--- src/rtl/countdown_timer.sv ---
`timescale 1ns/1ps
// countdown_timer: HH:MM:SS countdown clocked by a 1 Hz clock.
// States IDLE, RUN, PAUSE and ALARM. Input priority on each edge is load > stop > start.
// A load with any field out of range is rejected: load_err pulses and nothing else changes.
// Optional feature: define COUNTDOWN_AUTO_RELOAD_EN for auto-reload. On expiry the preset
// is reloaded, the timer keeps running and alarm pulses for one cycle. ALARM_HOLD is unused
// in that build.
module countdown_timer #(
   parameter int ALARM_HOLD = 5
) (
   input  logic       Clk_1sec,
   input  logic       reset,
   input  logic       load,
   input  logic [4:0] load_hours,
   input  logic [5:0] load_minutes,
   input  logic [5:0] load_seconds,
   input  logic       start,
   input  logic       stop,
   output logic [4:0] hours,
   output logic [5:0] minutes,
   output logic [5:0] seconds,
   output logic       running,
   output logic       alarm,
   output logic       load_err
);

   typedef enum logic [1:0] {IDLE, RUN, PAUSE, ALARM} state_t;

   localparam logic [5:0] HOLD_LAST = 6'(ALARM_HOLD - 1);

   state_t     state, state_next;
   logic [5:0] hold_cnt;

   logic       load_legal, load_ok, load_bad;
   logic       time_zero, time_one;
   logic       start_ok, run_tick, expiry, hold_done;
   logic [4:0] dec_hours;
   logic [5:0] dec_minutes, dec_seconds;

`ifdef COUNTDOWN_AUTO_RELOAD_EN
   logic [4:0] reload_hours;
   logic [5:0] reload_minutes, reload_seconds;
   logic       reload_zero, reload_pulse;
`endif

   // Qualify the inputs against the current state and time.
   // Any load, accepted or rejected, blocks stop, start and the decrement on that edge.
   always_comb begin
      load_legal = (load_hours <= 5'd23) && (load_minutes <= 6'd59) && (load_seconds <= 6'd59);
      load_ok    = load && load_legal;
      load_bad   = load && !load_legal;
      time_zero  = (hours == 5'd0) && (minutes == 6'd0) && (seconds == 6'd0);
      time_one   = (hours == 5'd0) && (minutes == 6'd0) && (seconds == 6'd1);
      start_ok   = !load && !stop && start && ((state == IDLE) || (state == PAUSE)) && !time_zero;
      run_tick   = !load && !stop && (state == RUN);
      // time_zero is included so RUN can never sit at zero and underflow.
      expiry     = run_tick && (time_one || time_zero);
      hold_done  = (hold_cnt >= HOLD_LAST);
`ifdef COUNTDOWN_AUTO_RELOAD_EN
      reload_zero = (reload_hours == 5'd0) && (reload_minutes == 6'd0) && (reload_seconds == 6'd0);
`endif
   end

   // One-second decrement with borrow; holds at 00:00:00.
   always_comb begin
      dec_hours   = hours;
      dec_minutes = minutes;
      dec_seconds = seconds;
      if (seconds != 6'd0) begin
         dec_seconds = seconds - 6'd1;
      end else if (minutes != 6'd0) begin
         dec_minutes = minutes - 6'd1;
         dec_seconds = 6'd59;
      end else if (hours != 5'd0) begin
         dec_hours   = hours - 5'd1;
         dec_minutes = 6'd59;
         dec_seconds = 6'd59;
      end
   end

   // State register.
   always_ff @(posedge Clk_1sec or posedge reset) begin
      if (reset) state <= IDLE;
      else       state <= state_next;
   end

   // Next-state logic: a valid load forces IDLE from any state, otherwise per-state transitions.
   always_comb begin
      state_next = state;
      if (load_ok) begin
         state_next = IDLE;
      end else begin
         case (state)
            IDLE, PAUSE: if (start_ok) state_next = RUN;
            RUN: begin
               if (!load && stop) begin
                  state_next = PAUSE;
               end else if (expiry) begin
`ifdef COUNTDOWN_AUTO_RELOAD_EN
                  state_next = reload_zero ? IDLE : RUN;
`else
                  state_next = ALARM;
`endif
               end
            end
            ALARM: if (!load && (stop || hold_done)) state_next = IDLE;
            default: state_next = IDLE;
         endcase
      end
   end

   // Time, preset, alarm hold counter and load_err pulse.
   always_ff @(posedge Clk_1sec or posedge reset) begin
      if (reset) begin
         hours          <= 5'd0;
         minutes        <= 6'd0;
         seconds        <= 6'd0;
         hold_cnt       <= 6'd0;
         load_err       <= 1'b0;
`ifdef COUNTDOWN_AUTO_RELOAD_EN
         reload_hours   <= 5'd0;
         reload_minutes <= 6'd0;
         reload_seconds <= 6'd0;
         reload_pulse   <= 1'b0;
`endif
      end else begin
         load_err <= load_bad;
         if (load_ok) begin
            hours          <= load_hours;
            minutes        <= load_minutes;
            seconds        <= load_seconds;
`ifdef COUNTDOWN_AUTO_RELOAD_EN
            reload_hours   <= load_hours;
            reload_minutes <= load_minutes;
            reload_seconds <= load_seconds;
`endif
         end else if (run_tick) begin
            if (expiry) begin
`ifdef COUNTDOWN_AUTO_RELOAD_EN
               hours   <= reload_hours;
               minutes <= reload_minutes;
               seconds <= reload_seconds;
`else
               hours   <= 5'd0;
               minutes <= 6'd0;
               seconds <= 6'd0;
`endif
            end else begin
               hours   <= dec_hours;
               minutes <= dec_minutes;
               seconds <= dec_seconds;
            end
         end else if ((state == ALARM) && (state_next == IDLE)) begin
            hours   <= 5'd0;
            minutes <= 6'd0;
            seconds <= 6'd0;
         end
         // The counter restarts at zero on every entry to ALARM and freezes on a rejected load.
         if (state_next != ALARM)         hold_cnt <= 6'd0;
         else if ((state == ALARM) && !load) hold_cnt <= hold_cnt + 6'd1;
`ifdef COUNTDOWN_AUTO_RELOAD_EN
         reload_pulse <= expiry && !reload_zero;
`endif
      end
   end

   // Status outputs decoded from the state.
   always_comb begin
      running = (state == RUN);
`ifdef COUNTDOWN_AUTO_RELOAD_EN
      alarm   = (state == ALARM) || reload_pulse;
`else
      alarm   = (state == ALARM);
`endif
   end

endmodule

--- config.mk ---
export PLATFORM = asap7
export DESIGN_NAME = countdown_timer
export DESIGN_NICKNAME = d
export VERILOG_FILES = /design/src/rtl/countdown_timer.sv
export SDC_FILE = /design/constraint.sdc
export NUM_CORES = 1
export LEC_CHECK = 0
export BUFFER_PORTS_ARGS = -buffer_cell BUFx2_ASAP7_75t_R
export CAP_MARGIN = 20
export CORE_MARGIN = 1
export CORE_UTILIZATION = 57
export CORNER = TC
export CTS_BUF_LIST = BUFx2_ASAP7_75t_R BUFx4_ASAP7_75t_R BUFx8_ASAP7_75t_R
export DETAILED_ROUTE_END_ITERATION = 7
export PLACE_DENSITY = 0.84
export SYNTH_ARGS = -nofsm -noshare
export SYNTH_HDL_FRONTEND = slang
export SYNTH_SLANG_ARGS = --single-unit
--- constraint.sdc ---
# times in ps, capacitances in fF
create_clock -name Clk_1sec -period 410 [get_ports Clk_1sec]
set_clock_uncertainty 20 [all_clocks]
set_input_delay 61.5 -clock Clk_1sec [delete_from_list [all_inputs] [get_ports Clk_1sec]]
set_output_delay 61.5 -clock Clk_1sec [all_outputs]
set_load 5 [all_outputs]
==> out/metrics.csv, run 1 <==
metric,value,unit
drc,0,
grt.total_usage,8.20,%
clkSinkCount,26,
hp-class,in -> reg,
std_cell_rows,24,
synth-compound-area-share,27.4,%
antenna_cells,0,
drt-total-wl,492,um
async_reset_ff_share,100,%
rsz0062_at_grt,false,
layout_common_cells,"BUFx2 (44), INVx1 (30), DFFASRHQNx1 (26), TIEHIx1 (26)",
fmax,2920,MHz
ios,42,
grt_max_degree,27,
min_period,343,ps
htreeDepth,1,
drtIter0Drc,52,
power_leakage,19.2,nW
wl_per_cell,1.69,um
cts_hold_buffers,0,
synth.largest_area_cell,DFFASRHQNx1,
drive_gt1_share,30.9,%
critPathArrivalTime,357,ps
synth_xor_area_share,2.58,%
whs_path_depth,3,
finalSetupTns,0,ps
numCtsBuffers,3,
ys_types,35,
yosys_most_used_dff,DFFASRHQNx1,
slew_violations,0,
portBuffers,41,
viasPerCell,6.94,
start_kind,flop,
syn_avg_cell_area,0.138,um2
area_growth,20.6,%
maxCapViolCount,0,
dieArea,74.0,um2
post-place-cells,287,
die_h,8.61,um
hold_viol,0,
ys_ff_latch,26,
netlist_instances,180,
post-cts-setup-buffers,0,
gp_congestion,0.508,
grt_remaining_overflow,0,
setup-violations-final,0,
cts_resized,0,
ys_warn_count,1,
synth_top_area_share,39.6,%
maxSlewHeadroom,29.3,%
clk_latency,51,ps
cp_max_fo,8,
cp_data_required_time,424,ps
vias,2020,
cts-root-buf,BUFx2,
mostFrequentLayoutCell,BUFx2,
grt_pass1_vias,1837,
die-width,8.61,um
yosys.area_share.simple,21.6,%
period_share,83.6,%
cts_tree,done,
rr_worst_depth,5,
start_util,58.7,%
grt_pass1_wl,807,um
crit_path_end_kind,flop,
worst_pin_slew,226,ps
synthAdderAreaFrac,0,%
synth_comb_area_leader,compound AO/OA/AOI/OAI gates,
synth_area_leaders,"DFFASRHQNx1 (40%), AO22x1 (5.8%), INVx1 (5.3%)",
core_area,42.3,um2
finalNonFillerCells,291,
drtPass1Iterations,3,
nNetsFinal,266,
ys_seq_area_share,39.6,%
path_class,reg -> reg,
ant_nets,0,
powerDensity,6470,mW/mm2
clk_pin_slew,45,ps
netlist_area,24.9,um2
status,"complete, no violations",
ctsLongestPathBuffers,2,
hpwl,366,um
vdd_drop_max,1430,uV
worst paths after layout:
check	startpoint	slack [ps]	end
max in group asynchronous	reset	290	state[1]
min in group asynchronous	reset	42	hours[0]
min	load_hours[0]	3	hours[0]
max	minutes[0]	67	hold_cnt[1]
max reg2reg	minutes[0]	67	hold_cnt[1]
min reg2reg	hold_cnt[1]	51	hold_cnt[1]
critical path, cell delays in order (launching register included):
cell	delay (ps)
DFFASRHQNx1	98
AND5x2	58
AND4x2	46
OR2x2	22
AO221x2	41
AND4x2	38
cells in the mapped netlist (all sizes together) (3+ instances only):
master     count
AND3          11
XOR2           3
AO21          11
AND2           5
OA21           4
AO32           8
AO22          13
AND5           4
OR4            4
NOR2          11
INV           30
AND4           6
BUF            8
DFFASRHQN     26
OR3           11
AOI21         10
power by group:
group	internal, mW	switching (mW)
Combinational	0.0318	0.0482
Sequential	0.0632	0.0128
Clock	0.0158	0.0222
kinds of logic after synthesis:
| family | Yosys count |
|---|---|
| AOI/OAI and AO/OA | 56 |
| xor gates and xnor gates | 4 |
| buffers and inverters | 38 |
| DFF | 26 |
| other | 1 |
| and+or+nand+nor | 55 |
metal layers:
layer,vias to the layer above,GRT usage (%),wire length (um)
M1,752,-,-
M2,1099,19.5,186
M3,148,15.6,237
M4,21,2.36,52
M5,0,2.47,16
M6,0,0,0
M7,-,0,0
sequential cells by signal, summed over array words and instances (netlist names):
register	flops
hold_cnt	6
hours	5
load_err	1
minutes	6
seconds	6
state	2
final cells by class:
type	count	area (um2)
Multi-Input combinational cell	115	12.8
Clock buffer	4	0.394
Tie cell	26	1.14
Inverter	30	1.31
Sequential cell	26	9.86
Tap cell	48	1.40
Fill cell	228	12.3
Timing Repair Buffer	42	3.08
metrics by stage:
step / total power, mW / util, % / hold WS, ps / cell area (um2) / worst slack [ps]
after floorplan: 0.142 / - / 48.6 / 26.0 / 108
after global placement: 0.157 / 69.9 / 52.2 / 29.6 / 80.5
after detailed placement: 0.157 / 69.9 / 53.1 / 29.6 / 78.8
after CTS: 0.194 / 70.9 / 2.44 / 30.0 / 71.0
after global routing: 0.200 / 70.9 / 1.30 / 30.0 / 65.1
final: 0.194 / 70.9 / 2.75 / 30.0 / 67.2
No activity file was read; power rests on OpenSTA's default activity.
==> run 2: changes to the inputs <==
--- a/config.mk
+++ b/config.mk
@@ -8,11 +8,11 @@
 export BUFFER_PORTS_ARGS = -buffer_cell BUFx2_ASAP7_75t_R
 export CAP_MARGIN = 20
 export CORE_MARGIN = 1
-export CORE_UTILIZATION = 57
+export CORE_UTILIZATION = 51
 export CORNER = TC
 export CTS_BUF_LIST = BUFx2_ASAP7_75t_R BUFx4_ASAP7_75t_R BUFx8_ASAP7_75t_R
 export DETAILED_ROUTE_END_ITERATION = 7
-export PLACE_DENSITY = 0.84
+export PLACE_DENSITY = 0.79
 export SYNTH_ARGS = -nofsm -noshare
 export SYNTH_HDL_FRONTEND = slang
 export SYNTH_SLANG_ARGS = --single-unit
==> constraint.sdc (replaced) <==
# times in ps, capacitances in fF
create_clock -name Clk_1sec -period 295 [get_ports Clk_1sec]
set_clock_uncertainty 20 [all_clocks]
set_input_delay 44.25 -clock Clk_1sec [delete_from_list [all_inputs] [get_ports Clk_1sec]]
set_output_delay 44.25 -clock Clk_1sec [all_outputs]
set_load 5 [all_outputs]
==> run 2 against run 1 <==
The flow now finishes with violations (setup timing). Non-clock buffer count up 41. Flip-flop and latch count unchanged. Utilization up 2.4 points. Hold slack worse by 0.96 ps. Combinational power up 90%. Setup slack worse by 70 ps. Clock power up 39%. Sequential share of layout area down 4.0 points. Cell area up 14%. Critical endpoint unchanged. Largest power group unchanged.
==> out/metrics.csv, run 2 (synthesis results as in run 1) <==
metric,value,unit,change
ctsLongestPathBuffers,2,,unchanged
setup-violations-final,2,,+2
drive_gt1_share,42.3,%,+11 points
layout_common_cells,"BUFx2 (50), BUFx3 (33), INVx1 (30), DFFASRHQNx1 (26), TIEHIx1 (26)",,
dp_slack,3.15,ps,-75.6 ps
reg.largest.list,"hold_cnt (6), minutes (6), seconds (6)",,
rsz0062_at_grt,true,,
antenna_cells,0,,unchanged
critical_path.max_stage_delay,70,ps,-27 ps
whs,1.80,ps,-0.955 ps
min_period,298,ps,-44.7 ps
hpwl,427,um,+16%
rr_endpoint,hold_cnt[1],,
powerDensity,8820,mW/mm2,+36%
design_area,34.2,um2,+14%
core_area,46.7,um2,+10%
worst_pin_slew,81.7,ps,-145 ps
start_kind,flop,,
hold_path.startpoint,load_seconds[1],,
crit_buf_inv,0,,unchanged
worst_hold_path.endpoint,seconds[1],,
regArea,9.86,um2,unchanged
status,"finished, violations left",,
drt-total-wl,540,um,+9.8%
wl_per_cell,1.62,um,-4.4%
violations,setup timing,,
placed_cell_area,32.6,um2,+10%
cp_max_fo,7,,-1
power_leakage,25.1,nW,+31%
drtPass1Iterations,4,,+1
cts-root-buf,BUFx2,,
die-width,8.98,um,+4.4%
drc,0,,unchanged
htreeDepth,1,,unchanged
grt_remaining_overflow,0,,unchanged
dieArea,80.7,um2,+9.0%
cp_common_cell,AND4x2,,
numCtsBuffers,3,,unchanged
vdd_drop_max,2520,uV,+76%
start_util,53.3,%,-5.4 points
vias,2180,,+7.9%
crit_path_end_kind,flop,,
hold_viol,0,,unchanged
post-place-cells,320,,+11%
setup_ws,-3.06,ps,-70.3 ps
grt_pass1_vias,1979,,+7.7%
gp_congestion,0.527,,+3.8%
area_growth,37.3,%,
ant_nets,0,,unchanged
ios,42,,unchanged
grt_max_degree,27,,unchanged
slew_violations,0,,unchanged
portBuffers,41,,unchanged
period_share,101,%,+17 points
critPathArrivalTime,313,ps,-44 ps
rr_worst_depth,5,,unchanged
reg2reg_slack,-3,ps,-70 ps
cp_slowest_cell,DFFASRHQNx1,,
clkSinkCount,26,,unchanged
cts_tree,done,,
drtIter0Drc,23,,-56%
whs_path_depth,3,,unchanged
mostFrequentLayoutCell,BUFx2,,
grt.total_usage,8.47,%,+0.27 points
clk_pin_slew,44,ps,about the same
total_power,0.301,mW,+55%
viasPerCell,6.53,,-6.0%
hp-class,in -> reg,,
die_h,8.98,um,+4.4%
grt_pass1_wl,866,um,+7.3%
path_cells,AND5x2 > AND4x2 > OR2x2 > AO221x2 > AND4x2,,
nNetsFinal,307,,+15%
std_cell_rows,25,,+4.2%
r2r-start,minutes[3],,
clk_latency,51,ps,about the same
path_class,reg -> reg,,
multi_input_area,13.3,um2,+3.3%
finalNonFillerCells,334,,+15%
maxCapViolCount,0,,unchanged
n_fill_cell,260,,+14%
maxSlewHeadroom,74.5,%,+45 points
cp_data_required_time,310,ps,-114 ps
critical_path.top_delay_family,simple AND/OR/NAND/NOR gates,,
fmax,3360,MHz,+15%
-- run 2: cell count changes in the layout (fill, tap and decap cells not counted) --
cell / previous run / this run
AND5x2: 1 / 3
AND3x2: 0 / 1
NOR2x1: 10 / 9
AND5x1: 3 / 1
NOR2x2: 1 / 2
BUFx6f: 0 / 3
AND3x1: 11 / 10
BUFx2: 44 / 50
BUFx3: 1 / 33
-- run 2: worst reg2reg max path: stages (launching register included) --
cell and delay, ps:
DFFASRHQNx1 70, AND5x2 48, AND4x2 43, OR2x2 22, AO221x2 42, AND4x2 38
-- run 2: cell type report --
type / instances / area share (%)
clock buffer: 4 / 1.15
tap: 50 / 4.27
timing repair buffer: 83 / 19.8
tie: 26 / 3.33
multi-input combinational: 115 / 38.8
sequential: 26 / 28.9
inverter: 30 / 3.84
-- run 2: routing by layer --
layer | GRT usage [%] | wire [um] | up-vias | share of wire (%)
M1 | - | - | 834 | -
M2 | 18.2 | 187 | 1165 | 35
M3 | 16.8 | 257 | 159 | 48
M4 | 3.15 | 72 | 22 | 13
M5 | 3.13 | 22 | 0 | 4.1
M6 | 0 | 0 | 0 | 0
M7 | 0 | 0 | - | 0
-- run 2: timing repair --
item	4_1_cts	5_1_grt
endpoints found under the hold margin	31	0
hold buffers	6	0
pin swaps	0	5
setup buffers	0	4
cloned	0	0
endpoints found under the setup margin	2	9
gates resized for setup	0	3
-- run 2: worst max path at each step --
| stage | start | to | depth (start not counted) |
|---|---|---|---|
| global placement | load_seconds[5] | minutes[2] | 7 |
| finish | minutes[3] | hold_cnt[1] | 5 |
| detailed placement | seconds[4] | hold_cnt[1] | 5 |
| CTS | hours[1] | hold_cnt[1] | 5 |
| floorplan | minutes[3] | hold_cnt[1] | 5 |
| global route | seconds[2] | hold_cnt[4] | 6 |
-- run 2: through the flow --
stage | setup TNS [ps] | utilization, %
after floorplan | -23.7 | -
after global placement | 0 | 69.9
after detailed placement | 0 | 69.9
after CTS | -4.67 | 71.7
after global routing | -13.9 | 73.2
final | -5.79 | 73.2
-- run 2: power breakdown --
group          leakage, nW  internal [mW]  total [mW]  switching [mW]
logic                 20.6         0.0688       0.152          0.0828
registers             4.08         0.0877      0.0970         0.00928
clock network        0.443         0.0219      0.0528          0.0309
total                 25.1          0.178       0.301           0.123
==> run 3: changes to the inputs <==
--- a/config.mk
+++ b/config.mk
@@ -13,6 +13,7 @@
 export CTS_BUF_LIST = BUFx2_ASAP7_75t_R BUFx4_ASAP7_75t_R BUFx8_ASAP7_75t_R
 export DETAILED_ROUTE_END_ITERATION = 7
 export PLACE_DENSITY = 0.79
+export RECOVER_POWER = 25
 export SYNTH_ARGS = -nofsm -noshare
 export SYNTH_HDL_FRONTEND = slang
 export SYNTH_SLANG_ARGS = --single-unit
==> run 3 against run 2 <==
The flow still finishes with violations (setup timing). Die area unchanged. Critical path depth stayed put. Hold slack did not move. Flip-flop and latch count is the same. Critical path type unchanged. Largest power group unchanged.
==> out/metrics.csv, run 3 (synthesis results as in run 1) <==
metric,value,unit,change
status,"finished, violations left",,
violations,setup timing,,
slew_violations,0,,unchanged
viasPerCell,6.53,,unchanged
grt_pass1_wl,866,um,unchanged
clk_latency,51,ps,about the same
powerDensity,8830,mW/mm2,about the same
grt.total_usage,8.47,%,unchanged
maxCapViolCount,0,,unchanged
hold_path.startpoint,load_seconds[1],,
hold_viol,0,,unchanged
wl_per_cell,1.62,um,unchanged
crit_start,minutes[3],,
cts_tree,done,,
grt_max_degree,27,,unchanged
grt_pass1_vias,1979,,unchanged
crit_path_end_kind,flop,,
std_cell_rows,25,,unchanged
layout_common_cells,"BUFx2 (51), BUFx3 (32), INVx1 (30), DFFASRHQNx1 (26), TIEHIx1 (26)",,
critPathArrivalTime,313,ps,about the same
cts-root-buf,BUFx2,,
hpwl,427,um,unchanged
mostFrequentLayoutCell,BUFx2,,
power_leakage,25.1,nW,-0.14%
gp_congestion,0.527,,unchanged
nNetsFinal,307,,unchanged
drc,0,,unchanged
hp-class,in -> reg,,
die_h,8.98,um,unchanged
worst_pin_slew,117,ps,+35.1 ps
numCtsBuffers,3,,unchanged
min_period,298,ps,+0.000910 ps
start_kind,flop,,
htreeDepth,1,,unchanged
vias,2180,,unchanged
whs,1.80,ps,unchanged
clk_pin_slew,44,ps,about the same
clkSinkCount,26,,unchanged
drtIter0Drc,23,,unchanged
cp_max_fo,7,,unchanged
rsz0062_at_grt,true,,
ctsLongestPathBuffers,2,,unchanged
dp_slack,3.15,ps,unchanged
core_area,46.7,um2,unchanged
fmax,3350,MHz,about the same
dieArea,80.7,um2,unchanged
drive_gt1_share,42.3,%,unchanged
drt-total-wl,540,um,unchanged
setup_ws,-3.06,ps,-0.000910 ps
ant_nets,0,,unchanged
antenna_cells,0,,unchanged
start_util,53.3,%,unchanged
maxSlewHeadroom,63.5,%,-11 points
cp_data_required_time,310,ps,about the same
portBuffers,41,,unchanged
die-width,8.98,um,unchanged
area_growth,37.3,%,about the same
period_share,101,%,about the same
setup-violations-final,2,,unchanged
path_class,reg -> reg,,
drtPass1Iterations,4,,unchanged
reg.largest.list,"hold_cnt (6), minutes (6), seconds (6)",,
grt_remaining_overflow,0,,unchanged
ios,42,,unchanged
r2r-start,minutes[3],,
vdd_drop_max,2520,uV,about the same
[run 3: path summary, 6_finish.rpt]
path / endpoint / slack, ps / cells after the start
min reg2reg: hold_cnt[1] / 50 / 2
max: hold_cnt[1] / -3 / 5
max reg2reg: hold_cnt[1] / -3 / 5
min in group asynchronous: hold_cnt[0] / 25 / 4
max in group asynchronous: hours[0] / 201 / 4
min: seconds[1] / 2 / 3
[run 3: per-stage QoR]
| step | setup TNS (ps) | power (mW) | area (um2) | instances | util (%) |
|---|---|---|---|---|---|
| finish | -5.79 | 0.301 | 34.1 | 334 | 73.2 |
| global route | -13.9 | 0.312 | 34.1 | 334 | 73.2 |
| CTS | -4.67 | 0.297 | 33.4 | 330 | 71.7 |
| detailed placement | 0 | 0.245 | 32.6 | 320 | 69.9 |
| global placement | 0 | 0.243 | 32.6 | 320 | 69.9 |
| floorplan | -23.7 | 0.198 | 26.0 | 205 | - |
[run 3: worst max-delay path, stage by stage (launching register included)]
cell and delay, ps:
DFFASRHQNx1 70, AND5x2 48, AND4x2 43, OR2x2 22
AO221x2 42, AND4x2 37
[run 3: metal layers]
| metal | global-route usage [%] | routed length [um] |
|---|---|---|
| M7 | 0 | 0 |
| M2 | 18.2 | 187 |
| M4 | 3.15 | 72 |
| M5 | 3.13 | 22 |
| M3 | 16.8 | 257 |
| M6 | 0 | 0 |
[run 3: final cells by class]
class                           instances  area (um2)
Clock buffer                            4       0.394
Fill cell                             261        12.5
Inverter                               30        1.31
Multi-Input combinational cell        115        13.3
Sequential cell                        26        9.86
Tap cell                               50        1.46
Tie cell                               26        1.14
Timing Repair Buffer                   83        6.74
[run 3: repair_timing]
action,in CTS,in global routing
gates resized for setup,0,3
hold buffers,6,0
pin swaps,0,5
setup buffers,0,4
endpoints found under the setup margin,2,9
hold endpoints to repair,31,0
[run 3: where the power goes]
group / switching [mW] / internal, mW
clock network: 0.0309 / 0.0219
logic: 0.0828 / 0.0687
registers: 0.00928 / 0.0877
